<file path="src/rtl/ahbl_trace_mon_if.sv">
// ahbl_trace_mon_if
//   Bundle of the observed AHB-Lite master-port signals for NUM_CH channels.
//   Channel k occupies bits [2k+1:2k] of ch_htrans_i and [32k+31:32k] of the
//   32-bit buses.
//   master : side that drives the bus signals (SoC masters / testbench)
//   slave  : observing side (ahbl_trace_mon), inputs only
interface ahbl_trace_mon_if #(
    parameter int NUM_CH = 2
);
    logic [2*NUM_CH-1:0]  ch_htrans_i;
    logic [NUM_CH-1:0]    ch_hwrite_i;
    logic [32*NUM_CH-1:0] ch_haddr_i;
    logic [32*NUM_CH-1:0] ch_hwdata_i;
    logic [32*NUM_CH-1:0] ch_hrdata_i;
    logic [NUM_CH-1:0]    ch_hready_i;

    modport master (
        output ch_htrans_i, ch_hwrite_i, ch_haddr_i,
        output ch_hwdata_i, ch_hrdata_i, ch_hready_i
    );

    modport slave (
        input ch_htrans_i, ch_hwrite_i, ch_haddr_i,
        input ch_hwdata_i, ch_hrdata_i, ch_hready_i
    );
endinterface

</file>
<file path="src/rtl/ahbl_trace_mon.sv">
// ahbl_trace_mon
//   Passive multi-channel AHB-Lite transfer monitor. Each channel latches a
//   qualifying address phase, pairs it with its own data phase (wait states
//   included), and parks the finished record in a one-entry pending register.
//   A round-robin arbiter moves pending records into a show-ahead FIFO that is
//   drained through a valid/ready stream.
//
//   Optional feature macro: TRACE_TIMESTAMP_EN
//     defined   - free-running 32-bit cycle counter, records carry the
//                 completion timestamp on rec_ts_o
//     undefined - no counter, rec_ts_o tied to 0
//
// Ports
//   clk_i, rst_i        clock, synchronous active-high reset
//   en_i                capture enable for new address phases
//   clr_i               clears drop_cnt_o and ovf_o
//   bus                 observed AHB-Lite channels (slave modport)
//   filt_lo_i/filt_hi_i inclusive unsigned address window
//   rec_valid_o/rec_ready_i and rec_*_o   record stream (FIFO head)
//   drop_cnt_o          saturating count of records lost at the pending stage
//   ovf_o               sticky drop flag
//   level_o             FIFO occupancy
module ahbl_trace_mon #(
    parameter int  NUM_CH = 2,
    parameter int  DEPTH  = 16,
    localparam int CHW    = (NUM_CH > 1) ? $clog2(NUM_CH) : 1,
    localparam int AW     = $clog2(DEPTH)
) (
    input  logic                 clk_i,
    input  logic                 rst_i,
    input  logic                 en_i,
    input  logic                 clr_i,
    ahbl_trace_mon_if.slave      bus,
    input  logic [31:0]          filt_lo_i,
    input  logic [31:0]          filt_hi_i,
    output logic                 rec_valid_o,
    input  logic                 rec_ready_i,
    output logic [CHW-1:0]       rec_ch_o,
    output logic                 rec_write_o,
    output logic [31:0]          rec_addr_o,
    output logic [31:0]          rec_data_o,
    output logic [31:0]          rec_ts_o,
    output logic [15:0]          drop_cnt_o,
    output logic                 ovf_o,
    output logic [AW:0]          level_o
);

    typedef struct packed {
        logic [CHW-1:0] ch;
        logic           write;
        logic [31:0]    addr;
        logic [31:0]    data;
`ifdef TRACE_TIMESTAMP_EN
        logic [31:0]    ts;
`endif
    } rec_t;

    logic [NUM_CH-1:0]       pend_vld;
    rec_t [NUM_CH-1:0]       pend_rec;
    logic [NUM_CH-1:0]       grant;
    logic [NUM_CH-1:0]       drop;
    logic                    push;
    logic                    pop;
    logic                    can_push;
    logic [CHW-1:0]          gnt_idx;
    logic [CHW-1:0]          rr_q, rr_d;

    logic [AW-1:0]           wptr_q, rptr_q;
    logic [AW:0]             cnt_q, cnt_d;
    rec_t                    mem_q [DEPTH];
    rec_t                    head;

    logic [15:0]             drop_q, drop_d;
    logic                    ovf_q, ovf_d;
    logic [16:0]             drop_sum;

`ifdef TRACE_TIMESTAMP_EN
    logic [31:0]             ts_q;

    always_ff @(posedge clk_i) begin
        if (rst_i) ts_q <= '0;
        else       ts_q <= ts_q + 32'd1;
    end
`endif

    // ---------------- per-channel address/data pairing ----------------
    for (genvar k = 0; k < NUM_CH; k++) begin : g_ch
        logic [1:0]  htrans;
        logic        hready;
        logic [31:0] haddr;
        logic        hit, complete, accept;
        logic        armed_q, armed_d;
        logic        pend_vld_q, pend_vld_d;
        logic [31:0] addr_q;
        logic        write_q;
        rec_t        pend_q, pend_d;

        assign htrans = bus.ch_htrans_i[2*k +: 2];
        assign hready = bus.ch_hready_i[k];
        assign haddr  = bus.ch_haddr_i[32*k +: 32];

        // NONSEQ/SEQ only; an inverted window (lo > hi) can never match
        assign hit      = (htrans inside {2'b10, 2'b11}) && hready && en_i &&
                          (haddr >= filt_lo_i) && (haddr <= filt_hi_i);
        assign complete = armed_q && hready;
        // a pending slot being granted this cycle is free for the new record
        assign accept   = complete && (!pend_vld_q || grant[k]);
        assign drop[k]  = complete && pend_vld_q && !grant[k];

        always_comb begin
            armed_d = armed_q;
            if (hit)           armed_d = 1'b1;   // re-arm wins over completion
            else if (complete) armed_d = 1'b0;

            pend_vld_d = pend_vld_q;
            pend_d     = pend_q;
            if (accept) begin
                pend_vld_d   = 1'b1;
                pend_d.ch    = CHW'(k);
                pend_d.write = write_q;
                pend_d.addr  = addr_q;
                pend_d.data  = write_q ? bus.ch_hwdata_i[32*k +: 32]
                                       : bus.ch_hrdata_i[32*k +: 32];
`ifdef TRACE_TIMESTAMP_EN
                pend_d.ts    = ts_q;
`endif
            end else if (grant[k]) begin
                pend_vld_d = 1'b0;
            end
        end

        always_ff @(posedge clk_i) begin
            if (rst_i) begin
                armed_q    <= 1'b0;
                pend_vld_q <= 1'b0;
            end else begin
                armed_q    <= armed_d;
                pend_vld_q <= pend_vld_d;
            end
            pend_q <= pend_d;
            if (hit) begin
                addr_q  <= haddr;
                write_q <= bus.ch_hwrite_i[k];
            end
        end

        assign pend_vld[k] = pend_vld_q;
        assign pend_rec[k] = pend_q;
    end

    // ---------------- round-robin arbiter ----------------
    assign pop      = rec_valid_o && rec_ready_i;
    assign can_push = (cnt_q != (AW+1)'(DEPTH)) || pop;

    always_comb begin
        grant   = '0;
        push    = 1'b0;
        gnt_idx = '0;
        for (int i = 0; i < NUM_CH; i++) begin
            int             sum;
            logic [CHW-1:0] idx;
            sum = int'(rr_q) + i;
            if (sum >= NUM_CH) sum = sum - NUM_CH;
            idx = CHW'(sum);
            if (!push && pend_vld[idx] && can_push) begin
                grant[idx] = 1'b1;
                push       = 1'b1;
                gnt_idx    = idx;
            end
        end
        rr_d = rr_q;
        if (push) rr_d = (gnt_idx == CHW'(NUM_CH-1)) ? '0 : gnt_idx + 1'b1;
    end

    // ---------------- show-ahead FIFO ----------------
    always_comb begin
        cnt_d = cnt_q;
        if (push && !pop)      cnt_d = cnt_q + 1'b1;
        else if (!push && pop) cnt_d = cnt_q - 1'b1;
    end

    always_ff @(posedge clk_i) begin
        if (rst_i) begin
            wptr_q <= '0;
            rptr_q <= '0;
            cnt_q  <= '0;
            rr_q   <= '0;
        end else begin
            if (push) wptr_q <= wptr_q + 1'b1;
            if (pop)  rptr_q <= rptr_q + 1'b1;
            cnt_q <= cnt_d;
            rr_q  <= rr_d;
        end
        if (push) mem_q[wptr_q] <= pend_rec[gnt_idx];
    end

    // gate the head so an empty FIFO presents all-zero fields
    assign head        = rec_valid_o ? mem_q[rptr_q] : '0;
    assign rec_valid_o = (cnt_q != '0);
    assign rec_ch_o    = head.ch;
    assign rec_write_o = head.write;
    assign rec_addr_o  = head.addr;
    assign rec_data_o  = head.data;
`ifdef TRACE_TIMESTAMP_EN
    assign rec_ts_o    = head.ts;
`else
    assign rec_ts_o    = '0;
`endif
    assign level_o     = cnt_q;

    // ---------------- drop accounting ----------------
    assign drop_sum = {1'b0, drop_q} + 17'($countones(drop));

    always_comb begin
        drop_d = drop_sum[16] ? 16'hFFFF : drop_sum[15:0];
        ovf_d  = ovf_q || (drop != '0);
        if (clr_i) begin
            drop_d = '0;
            ovf_d  = 1'b0;
        end
    end

    always_ff @(posedge clk_i) begin
        if (rst_i) begin
            drop_q <= '0;
            ovf_q  <= 1'b0;
        end else begin
            drop_q <= drop_d;
            ovf_q  <= ovf_d;
        end
    end

    assign drop_cnt_o = drop_q;
    assign ovf_o      = ovf_q;

endmodule

</file>
<file path="src/flat_wrapper.sv">
// flat-port wrapper written by rule: the top's interface ports become plain ports
module ahbl_trace_mon_flat 
#(
    parameter int  NUM_CH = 2,
    parameter int  DEPTH  = 16,
    localparam int CHW    = (NUM_CH > 1) ? $clog2(NUM_CH) : 1,
    localparam int AW     = $clog2(DEPTH)
)
  (clk_i, rst_i, en_i, clr_i, filt_lo_i, filt_hi_i, rec_valid_o, rec_ready_i, rec_ch_o, rec_write_o, rec_addr_o, rec_data_o, rec_ts_o, drop_cnt_o, ovf_o, level_o, bus_ch_htrans_i, bus_ch_hwrite_i, bus_ch_haddr_i, bus_ch_hwdata_i, bus_ch_hrdata_i, bus_ch_hready_i);
  ahbl_trace_mon_if #(.NUM_CH(NUM_CH)) bus_i ();
  input  logic clk_i;
  input  logic rst_i;
  input  logic en_i;
  input  logic clr_i;
  input  logic [31:0] filt_lo_i;
  input  logic [31:0] filt_hi_i;
  output logic rec_valid_o;
  input  logic rec_ready_i;
  output logic [CHW-1:0] rec_ch_o;
  output logic rec_write_o;
  output logic [31:0] rec_addr_o;
  output logic [31:0] rec_data_o;
  output logic [31:0] rec_ts_o;
  output logic [15:0] drop_cnt_o;
  output logic ovf_o;
  output logic [AW:0] level_o;
  input wire logic [$bits(bus_i.ch_htrans_i)-1:0] bus_ch_htrans_i;
  input wire logic [$bits(bus_i.ch_hwrite_i)-1:0] bus_ch_hwrite_i;
  input wire logic [$bits(bus_i.ch_haddr_i)-1:0] bus_ch_haddr_i;
  input wire logic [$bits(bus_i.ch_hwdata_i)-1:0] bus_ch_hwdata_i;
  input wire logic [$bits(bus_i.ch_hrdata_i)-1:0] bus_ch_hrdata_i;
  input wire logic [$bits(bus_i.ch_hready_i)-1:0] bus_ch_hready_i;
  assign bus_i.ch_htrans_i = bus_ch_htrans_i;
  assign bus_i.ch_hwrite_i = bus_ch_hwrite_i;
  assign bus_i.ch_haddr_i = bus_ch_haddr_i;
  assign bus_i.ch_hwdata_i = bus_ch_hwdata_i;
  assign bus_i.ch_hrdata_i = bus_ch_hrdata_i;
  assign bus_i.ch_hready_i = bus_ch_hready_i;
  ahbl_trace_mon #(.NUM_CH(NUM_CH), .DEPTH(DEPTH)) u_core (.clk_i(clk_i), .rst_i(rst_i), .en_i(en_i), .clr_i(clr_i), .bus(bus_i), .filt_lo_i(filt_lo_i), .filt_hi_i(filt_hi_i), .rec_valid_o(rec_valid_o), .rec_ready_i(rec_ready_i), .rec_ch_o(rec_ch_o), .rec_write_o(rec_write_o), .rec_addr_o(rec_addr_o), .rec_data_o(rec_data_o), .rec_ts_o(rec_ts_o), .drop_cnt_o(drop_cnt_o), .ovf_o(ovf_o), .level_o(level_o));
endmodule
</file>
<file path="config.mk">
export PLATFORM = ihp-sg13g2
export DESIGN_NAME = ahbl_trace_mon_flat
export DESIGN_NICKNAME = d
export VERILOG_FILES = /design/src/rtl/ahbl_trace_mon_if.sv /design/src/rtl/ahbl_trace_mon.sv /design/src/flat_wrapper.sv
export SDC_FILE = /design/constraint.sdc
export NUM_CORES = 1
export LEC_CHECK = 0
export BUFFER_PORTS_ARGS = -buffer_cell sg13g2_buf_2
export CELL_PAD_IN_SITES_DETAIL_PLACEMENT = 1
export CELL_PAD_IN_SITES_GLOBAL_PLACEMENT = 1
export CORE_MARGIN = 22
export CORE_UTILIZATION = 54
export CTS_CLUSTER_DIAMETER = 30
export DETAILED_ROUTE_END_ITERATION = 7
export PLACE_DENSITY = 0.95
export SLEW_MARGIN = 25
export SYNTH_ARGS = -nofsm -noshare
export SYNTH_HDL_FRONTEND = slang
export SYNTH_SLANG_ARGS = --single-unit
</file>
<file path="constraint.sdc">
create_clock -name clk_i -period 6.1 [get_ports clk_i]
set_clock_uncertainty 0.05 [all_clocks]
set_input_delay 0.915 -clock clk_i [delete_from_list [all_inputs] [get_ports clk_i]]
set_output_delay 0.915 -clock clk_i [all_outputs]
set_load 0.02 [all_outputs]
</file>
# Word-level counts from Yosys, hierarchy flattened
# Memories as Yosys holds them, arrays and structs flattened. A register that Yosys moved wholly into a read port is not among the register bits.
# Cells that the tools add are included.
# op_classes
add_sub_neg	10
order_cmp	11
eq_ne	5
muxes	37
bitwise	1
n_reduce_logical	45
# op_table
op	n
2-to-1 mux 66 bit	3
greater-or-equal comparator 32 bit	2
<= comparator 32 bit	2
2-to-1 mux 32 bit	2
logical AND 1 bit	24
2-to-1 mux 1 bit	23
adder 16 x 17 -> 17 bit	1
2-to-1 mux 16 bit	1
nonzero test 2 bit	8
2-to-1 mux 5 bit	2
adder 4 x 1 -> 4 bit, second input constant	2
== test 2 bit, second input constant	4
2-to-1 mux 4 bit	2
logical NOT 1 bit	7
< comparator 1 x 2 -> 1 bit, second input constant	3
adder 5 x 1 -> 5 bit, second input constant	1
inequality test 5 bit, second input constant	1
nonzero test 5 bit	1
subtractor 5 x 1 -> 5 bit, second input constant	1
logical OR 1 bit	4
2-to-1 mux 2 bit	2
adder 1 x 1 -> 2 bit	1
adder 1 x 1 -> 2 bit, second input constant	1
demux 1 bit (select 1 bit)	2
7 further kinds	9
# totals
reg_bits	231
ramBits	1056
out_inout_bits	121
elab_cells	130
n_memories	1
# memory_table
name	words	width	rd	rd_clocked_by_memory_dff	write_ports	line_no	rtl
u_core.mem_q	16	66	1	1	1	ahbl_trace_mon.sv:70	rec_t mem_q [DEPTH];

# Longest topological paths before layout
# Gate-level depths: netlist of run 1.
# depth
ltp_word	15
ltp_mapped	14
ltp_nobuf	9

# Worst setup path before layout of run 1
# OpenSTA, ideal clock, no wires.
# synth_path
path_type	input -> register
start	input filt_hi_i[13]
end	register u_core.g_ch[0].addr_q[3]
setup_ns	0.122
t_arrival_ns	2.365
required_ns	5.928
slack_ns	3.563
path_stages	12
n_path_buf	3
cell_sequence	buf_1 -> nand2b_1 -> nand4_1 -> nor4_1 -> nand4_1 -> nor3_1 -> a21o_1 -> a221oi_1 -> o21ai_1 -> buf_2 -> buf_2 -> mux2_1
# synth_via
elab_chain_len	2
# synth_lines
element	line_no	rtl
start: declaration	flat_wrapper.sv:16	input logic [31:0] filt_hi_i;
<= comparator 32 bit	ahbl_trace_mon.sv:104	(haddr >= filt_lo_i) && (haddr <= filt_hi_i);
logical AND 1 bit	ahbl_trace_mon.sv:104	
end signal: assignment	ahbl_trace_mon.sv:142	addr_q <= haddr;
end: declaration	ahbl_trace_mon.sv:94	logic [31:0] addr_q;
# Every way passes these cells.
# A chain may end at the register's enable or synchronous reset.

==> results.txt, run 1 <==
Outcome: finished, violations left
Failing checks: max-fanout violations
Root Buffer: buf_16
Most used DFF post-synth: dfrbpq_1
GPL Wtd Cong: 0.5838
CP delay by family, top: buffers and inverters
Power Density: 216.6 nW/µm²
H-tree depth: 6
Commonest cells post-synth: dfrbpq_1, nand2_1, o21ai_1
Number of well taps: 0
Area share of the largest cell type after synthesis: 56.81%
Worst VDD drop: 3.383 mV
Worst EP required: 5.13 ns
Max cap viols: 0
Post-CTS Setup Bufs: 0
Leak: 3688 nW
Hold wc startpoint: u_core.mem_q[3][22]$_DFFE_PP_
Initial antenna violation count: 1
Sequential element share of the synthesized area: 56.81%
Post-synthesis cell count: 5,705
Clk buf depth: 4
CP bufs+invs: 5
Largest net degree at the start of global routing: 17
Part of the cycle the worst path needs: 67.63%
Hold_buf cts: 0
Synth warn: 1
Synth area leaders: dfrbpq_1, mux4_1, o21ai_1, nand2_1, buf_1
Post-synth top area cell: dfrbpq_1
Pint: 24.99 mW
Synth Cell Area: 111,300 µm²
Flop-to-flop setup slack: 2.74 ns
Clock Latency Late Sink: 0.45 ns
Overall power: 31.92 mW
Sw Pwr: 6.930 mW
Aggregate global routing overflow: 0
DRC viols: 0
Routed wl Metal3: 156,400 µm
Clk pwr share: 51.9%
Final setup viols: 0
Boundary Pins: 390
Core Area: 204,000 µm²
# diodes: 0
Die Width: 498.1 µm
Starting DRC count in detailed routing: 6,912
Crit-path cells: buf_1 -> buf_1 -> buf_1 -> buf_1 -> mux4_1 -> mux4_1 -> and2_1 -> buf_2
Share of layout cells above drive strength 1: 12.11%
Worst Hold Endpoint: u_core.mem_q[3][22]$_DFFE_PP_
Flop pwr share: 39.2%
Average footprint of a synthesized cell: 19.52 µm²
Worst Reg-to-Reg Cells: 13
R2R Path End: u_core.mem_q[12][30]$_DFFE_PP_
Vias per cell: 7.483
Total negative slack: 0 ns
Clock-pin slew on the worst setup and hold paths: 0.02 ns
Startpoint types: register
Switch share: 21.71%
Max Slew Vio Count: 0
Max Clock Freq: 242.4 MHz
DP HPWL: 219,700 µm
Critical path's slowest cell: buf_1
Initial Util: 54.57%
Total track usage: 20.37%
Crit-path max cell delay: 0.49 ns
Metal2 wire length: 193,900 µm
Die height: 498.1 µm
Antenna viol nets, final: 0
Most common cell on crit path: buf_1
Slew headroom: 67.17%
Rows: 119
Dpl cells: 7,372
Unique masters post-synth: 35
Measured slew at the worst slew-check pin: 0.8232 ns
Post_cts resized: 0
Clock period minus worst slack: 4.125 ns
Hold Fails Final Rpt: 0
CTS tree: done
Max-fanout violation count: 1
Most common cell in the netlist: dfrbpq_1
Crit path max fanout: 8
Metal4 wire length: 53,890 µm
Total clock sinks: 1,291
Worst setup EP type: output pin
Seq cells post-synth: 1,291
Arrival time worst endpoint: 3.16 ns
Critical path type: reg2out
Worst hold path type: reg2reg
Pre-Repair DR Iteration Count: 5
Die area: 248,100 µm²
Routed vias: 60.38k
R2r startpoint: u_core.level_o[1]$_SDFFE_PP0P_
Non-filler cells, final: 8,069
Area grow syn2layout: 32.39%
PortBufs: 355
WL final: 405,300 µm
Vias in the first global route: 59.21k
First-pass GRT wire length: 567,300 µm
Final net count: 8,058
Comb pwr share: 8.9%
CTS Buf Count: 415
Routed WL per cell: 50.23 µm
Hold Crit Depth: 2
RSZ-0062 raised after global routing: false
-- worst register-to-register path, delay by kind of cell (launching register included) --
family,cells,stage delay [ns]
AND/OR/NAND/NOR,7,1.59
buffers and inverters,5,1.25
flip-flops,1,0.28
AO/OA/AOI/OAI,1,0.07
-- through the flow --
step           hold WS [ns]  instance area (µm²)  setup WS (ns)  utilization [%]
2_1_floorplan        0.2122               120900          3.563                -
3_3_place_gp         0.2205               123800          2.698            60.67
3_5_place_dp         0.2255               123800          2.417            60.67
4_1_cts              0.2343               147400          1.882            72.24
5_1_grt              0.2461               147400          1.796            72.24
6_report             0.2347               147400          1.975            72.24
-- state kept, by name, indices dropped and copies added (netlist names), named ones only --
| register | count |
|---|---|
| u_core.mem_q | 1056 |
| u_core.g_ch.pend_q | 130 |
| u_core.g_ch.addr_q | 64 |
| u_core.drop_cnt_o | 16 |
| u_core.level_o | 5 |
| u_core.rptr_q | 4 |
| u_core.wptr_q | 4 |
| u_core.g_ch.armed_q | 2 |
| u_core.g_ch.pend_vld_q | 2 |
| u_core.g_ch.write_q | 2 |
| u_core.ovf_o | 1 |
| u_core.rr_q | 1 |
-- worst max path at each step --
stage	from	to	slack, ns	cells past startpoint
2_1_floorplan	filt_hi_i[13]	u_core.g_ch[0].addr_q[3]$_DFFE_PP_	3.56	12
3_3_place_gp	rec_ready_i	u_core.mem_q[12][28]$_DFFE_PP_	2.70	14
3_5_place_dp	rec_ready_i	u_core.mem_q[12][30]$_DFFE_PP_	2.42	14
4_1_cts	register	rec_addr_o[19]	1.88	8
5_1_grt	register	rec_addr_o[19]	1.80	8
6_report	register	rec_addr_o[19]	1.97	8
-- routing by layer --
metal | global-route usage [%] | vias up | part of all wire [%]
Metal1 | - | 24176 | -
Metal2 | 51.64 | 30733 | 48
Metal3 | 27.73 | 5315 | 39
Metal4 | 4.956 | 158 | 13
Metal5 | 0.02299 | - | 0.27
-- area by class of cell --
cell class / instances / area, µm²
clock buffers: 521 / 22410
clock inverters: 176 / 1196
fillers: 11478 / 56640
inverters: 69 / 375.6
multi-input cells: 3664 / 42460
flip-flops and latches: 1291 / 63240
tie cells: 1323 / 9602
repair buffers: 1025 / 8101
-- power by group through the flow --
stage	Sequential, mW	Combinational, mW	Clock, mW
global placement	12.5	2.32	0
finish	12.5	2.85	16.6
detailed placement	12.5	2.44	0
global route	12.5	2.98	16.8
floorplan	12.4	1.67	0
CTS	12.5	2.69	16.4
-- placed cells by master, fill, tap and decap left out, types with 24 or more instances in the layout --
| cell | n |
|---|---|
| inv_1 | 154 |
| nand3_1 | 24 |
| xor2_1 | 39 |
| dfrbpq_1 | 1291 |
| buf_16 | 465 |
| o21ai_1 | 1121 |
| buf_1 | 663 |
| tielo | 32 |
| and2_1 | 144 |
| nand2_1 | 1136 |
| buf_8 | 56 |
| nor2_1 | 125 |
| tiehi | 1291 |
| mux2_1 | 134 |
| a21oi_1 | 248 |
| mux4_1 | 330 |
| nand2b_1 | 83 |
| xnor2_1 | 27 |
| inv_2 | 71 |
| nand4_1 | 28 |
| buf_2 | 361 |
| nor2b_1 | 117 |
-- kinds of logic (layout without fill, tap and decap cells) --
family / count (synthesis) / in the layout / synth area share [%]
AND/OR/NAND/NOR: 1719 / 1719 / 12.13
AO/OA/AOI/OAI: 1415 / 1415 / 11.67
flip-flops: 1291 / 1291 / 56.81
buffers and inverters: 748 / 1791 / 5.041
multiplexers: 464 / 464 / 13.48
XOR/XNOR: 66 / 66 / 0.8605
other: 2 / 1323 / 0.01304
(Power assumes the default switching activity.)
==> inputs of run 2 (changes only) <==
--- a/config.mk
+++ b/config.mk
@@ -9,10 +9,10 @@
 export CELL_PAD_IN_SITES_DETAIL_PLACEMENT = 1
 export CELL_PAD_IN_SITES_GLOBAL_PLACEMENT = 1
 export CORE_MARGIN = 22
-export CORE_UTILIZATION = 54
+export CORE_UTILIZATION = 45
 export CTS_CLUSTER_DIAMETER = 30
 export DETAILED_ROUTE_END_ITERATION = 7
-export PLACE_DENSITY = 0.95
+export PLACE_DENSITY = 0.88
 export SLEW_MARGIN = 25
 export SYNTH_ARGS = -nofsm -noshare
 export SYNTH_HDL_FRONTEND = slang
==> constraint.sdc (replaced) <==
create_clock -name clk_i -period 3.44 [get_ports clk_i]
set_clock_uncertainty 0.05 [all_clocks]
set_input_delay 0.516 -clock clk_i [delete_from_list [all_inputs] [get_ports clk_i]]
set_output_delay 0.516 -clock clk_i [all_outputs]
set_load 0.02 [all_outputs]
==> results.txt, run 2 (synthesized netlist as in run 1, its figures left out) <==
Outcome: finished, violations left
Failing checks: max-fanout violations
Routed vias: 55.32k (-8.4%)
Clock period minus worst slack: 3.098 ns
Final net count: 8,152 (+1.2%)
Metal4 wire length: 26,210 µm (-51%)
Die height: 541.4 µm (+8.7%)
Post_cts resized: 0 (unchanged)
Total negative slack: 0 ns (unchanged)
Crit-path cells: buf_1 -> buf_1 -> buf_1 -> mux4_1 -> mux4_1 -> and2_1 -> buf_2
Max-fanout violation count: 1 (unchanged)
Share of layout cells above drive strength 1: 12.73% (+0.62 points)
Core Area: 246,200 µm² (+21%)
GRT Metal4 Usage: 1.572% (-3.4 points)
Die area: 293,100 µm² (+18%)
Final setup viols: 0 (unchanged)
Register with the most flip-flops: u_core.mem_q
Post-CTS Setup Bufs: 0 (unchanged)
Leak: 6428 nW (+74%)
Measured slew at the worst slew-check pin: 0.8418 ns (+0.01859 ns)
DP HPWL: 203,900 µm (-7.2%)
Largest net degree at the start of global routing: 17 (unchanged)
Hold_buf cts: 0 (unchanged)
# diodes: 0 (unchanged)
Crit path max fanout: 8 (unchanged)
GR Util Metal3: 20.40% (-7.3 points)
Metal2 Track Usage GR: 39.02% (-13 points)
Startpoint types: register
Starting DRC count in detailed routing: 4,887 (-29%)
Initial Util: 45.21% (-9.4 points)
Routed wl Metal3: 135,300 µm (-14%)
Crit-path max cell delay: 0.44 ns (-0.05 ns)
CTS tree: done
H-tree depth: 6 (unchanged)
Clock Latency Late Sink: 0.45 ns (about the same)
DRC viols: 0 (unchanged)
Die Width: 541.4 µm (+8.7%)
GPL Wtd Cong: 0.5784 (-0.92%)
Most frequent cells in the layout: dfrbpq_1, tiehi, nand2_1, o21ai_1, buf_1
Busiest grt layer: Metal2
Area grow syn2layout: 31.82%
Routed WL per cell: 42.70 µm (-15%)
Arrival time worst endpoint: 2.53 ns (-0.63 ns)
Hold Crit Depth: 3 (+1)
Critical path's slowest cell: dfrbpq_1
Clock-pin slew on the worst setup and hold paths: 0.02 ns (about the same)
Part of the cycle the worst path needs: 90.06%
Largest regs: u_core.mem_q: 1056 flops, u_core.g_ch.pend_q: 130 flops, u_core.g_ch.addr_q: 64 flops
Worst VDD drop: 13.67 mV (+300%)
WL final: 346,500 µm (-15%)
Initial antenna violation count: 1 (unchanged)
Power Density: 367.7 nW/µm² (+70%)
Vias in the first global route: 55.62k (-6.1%)
Worst setup EP type: output pin
Worst Reg-to-Reg Cells: 10 (-3)
Critical path type: reg2out
Slew headroom: 66.43% (-0.74 points)
Number of well taps: 0 (unchanged)
Total clock sinks: 1,291 (unchanged)
Total track usage: 14.75% (-5.6 points)
CTS Buf Count: 406 (-2.2%)
Max cap viols: 0 (unchanged)
Vias per cell: 6.817 (-8.9%)
Worst EP required: 2.87 ns (-2.26 ns)
PortBufs: 355 (unchanged)
Rows: 131 (+10%)
Antenna viol nets, final: 0 (unchanged)
Boundary Pins: 390 (unchanged)
Worst hold path type: in2reg
Root Buffer: buf_16
Overall power: 53.97 mW (+69%)
Pre-Repair DR Iteration Count: 5 (unchanged)
Most common cell on crit path: buf_1
Aggregate global routing overflow: 0 (unchanged)
Max Clock Freq: 322.8 MHz
Max Slew Vio Count: 0 (unchanged)
RSZ-0062 raised after global routing: false
Hold Fails Final Rpt: 0 (unchanged)
Largest register FFs: 1,056 (unchanged)
Metal2 wire length: 184,800 µm (-4.7%)
First-pass GRT wire length: 495,300 µm (-13%)
Clk buf depth: 4 (unchanged)
-- run 2: per-stage QoR --
step / hold slack [ns] / setup WS [ns] / instance area (µm²) / cells / utilization [%]
5_1_grt: 0.1093 / 0.1223 / 146800 / 8114 / 59.60
6_report: 0.2215 / 0.3419 / 146800 / 8114 / 59.60
3_3_place_gp: 0.2202 / 0.5290 / 124900 / 7475 / 50.73
4_1_cts: 0.1222 / 0.2483 / 146800 / 8114 / 59.60
3_5_place_dp: 0.2254 / 0.4610 / 124900 / 7475 / 50.73
2_1_floorplan: 0.2122 / 1.302 / 120900 / 7026 / -
-- run 2: report_power, final --
group | total, mW | internal (mW) | switching [mW]
Combinational | 4.83 | 1.75 | 3.07
Sequential | 22.1 | 21.6 | 0.509
Clock | 27.0 | 19.4 | 7.60
-- run 2: cell type report --
cell class,count,area (µm²)
fillers,14797,99490
tie cells,1323,9602
multi-input cells,3664,42460
clock inverters,161,1138
flip-flops and latches,1291,63240
repair buffers,1128,9232
inverters,69,375.6
clock buffers,478,20700
-- run 2: path summary, 6_finish.rpt --
check        slack, ns                      startpoint                               end
max               0.34                        register                     rec_data_o[9]
min               0.22                           clr_i  u_core.drop_cnt_o[14]$_SDFF_PP0_
max reg2reg       0.61  u_core.level_o[4]$_SDFFE_PP0P_     u_core.mem_q[7][43]$_DFFE_PP_
min reg2reg       0.23   u_core.mem_q[10][7]$_DFFE_PP_     u_core.mem_q[10][7]$_DFFE_PP_
-- run 2: critical path: cells and delay by family (launching register included) --
family        cells  cell delay, ns
buf+inv           4            1.01
flops             1            0.44
mux               2            0.53
simple gates      1            0.09
-- run 2: routing by layer --
layer | share of wire, % | vias to the layer above
Metal5 | 0.059 | -
Metal1 | - | 24345
Metal4 | 7.6 | 24
Metal2 | 53 | 27998
Metal3 | 39 | 2948
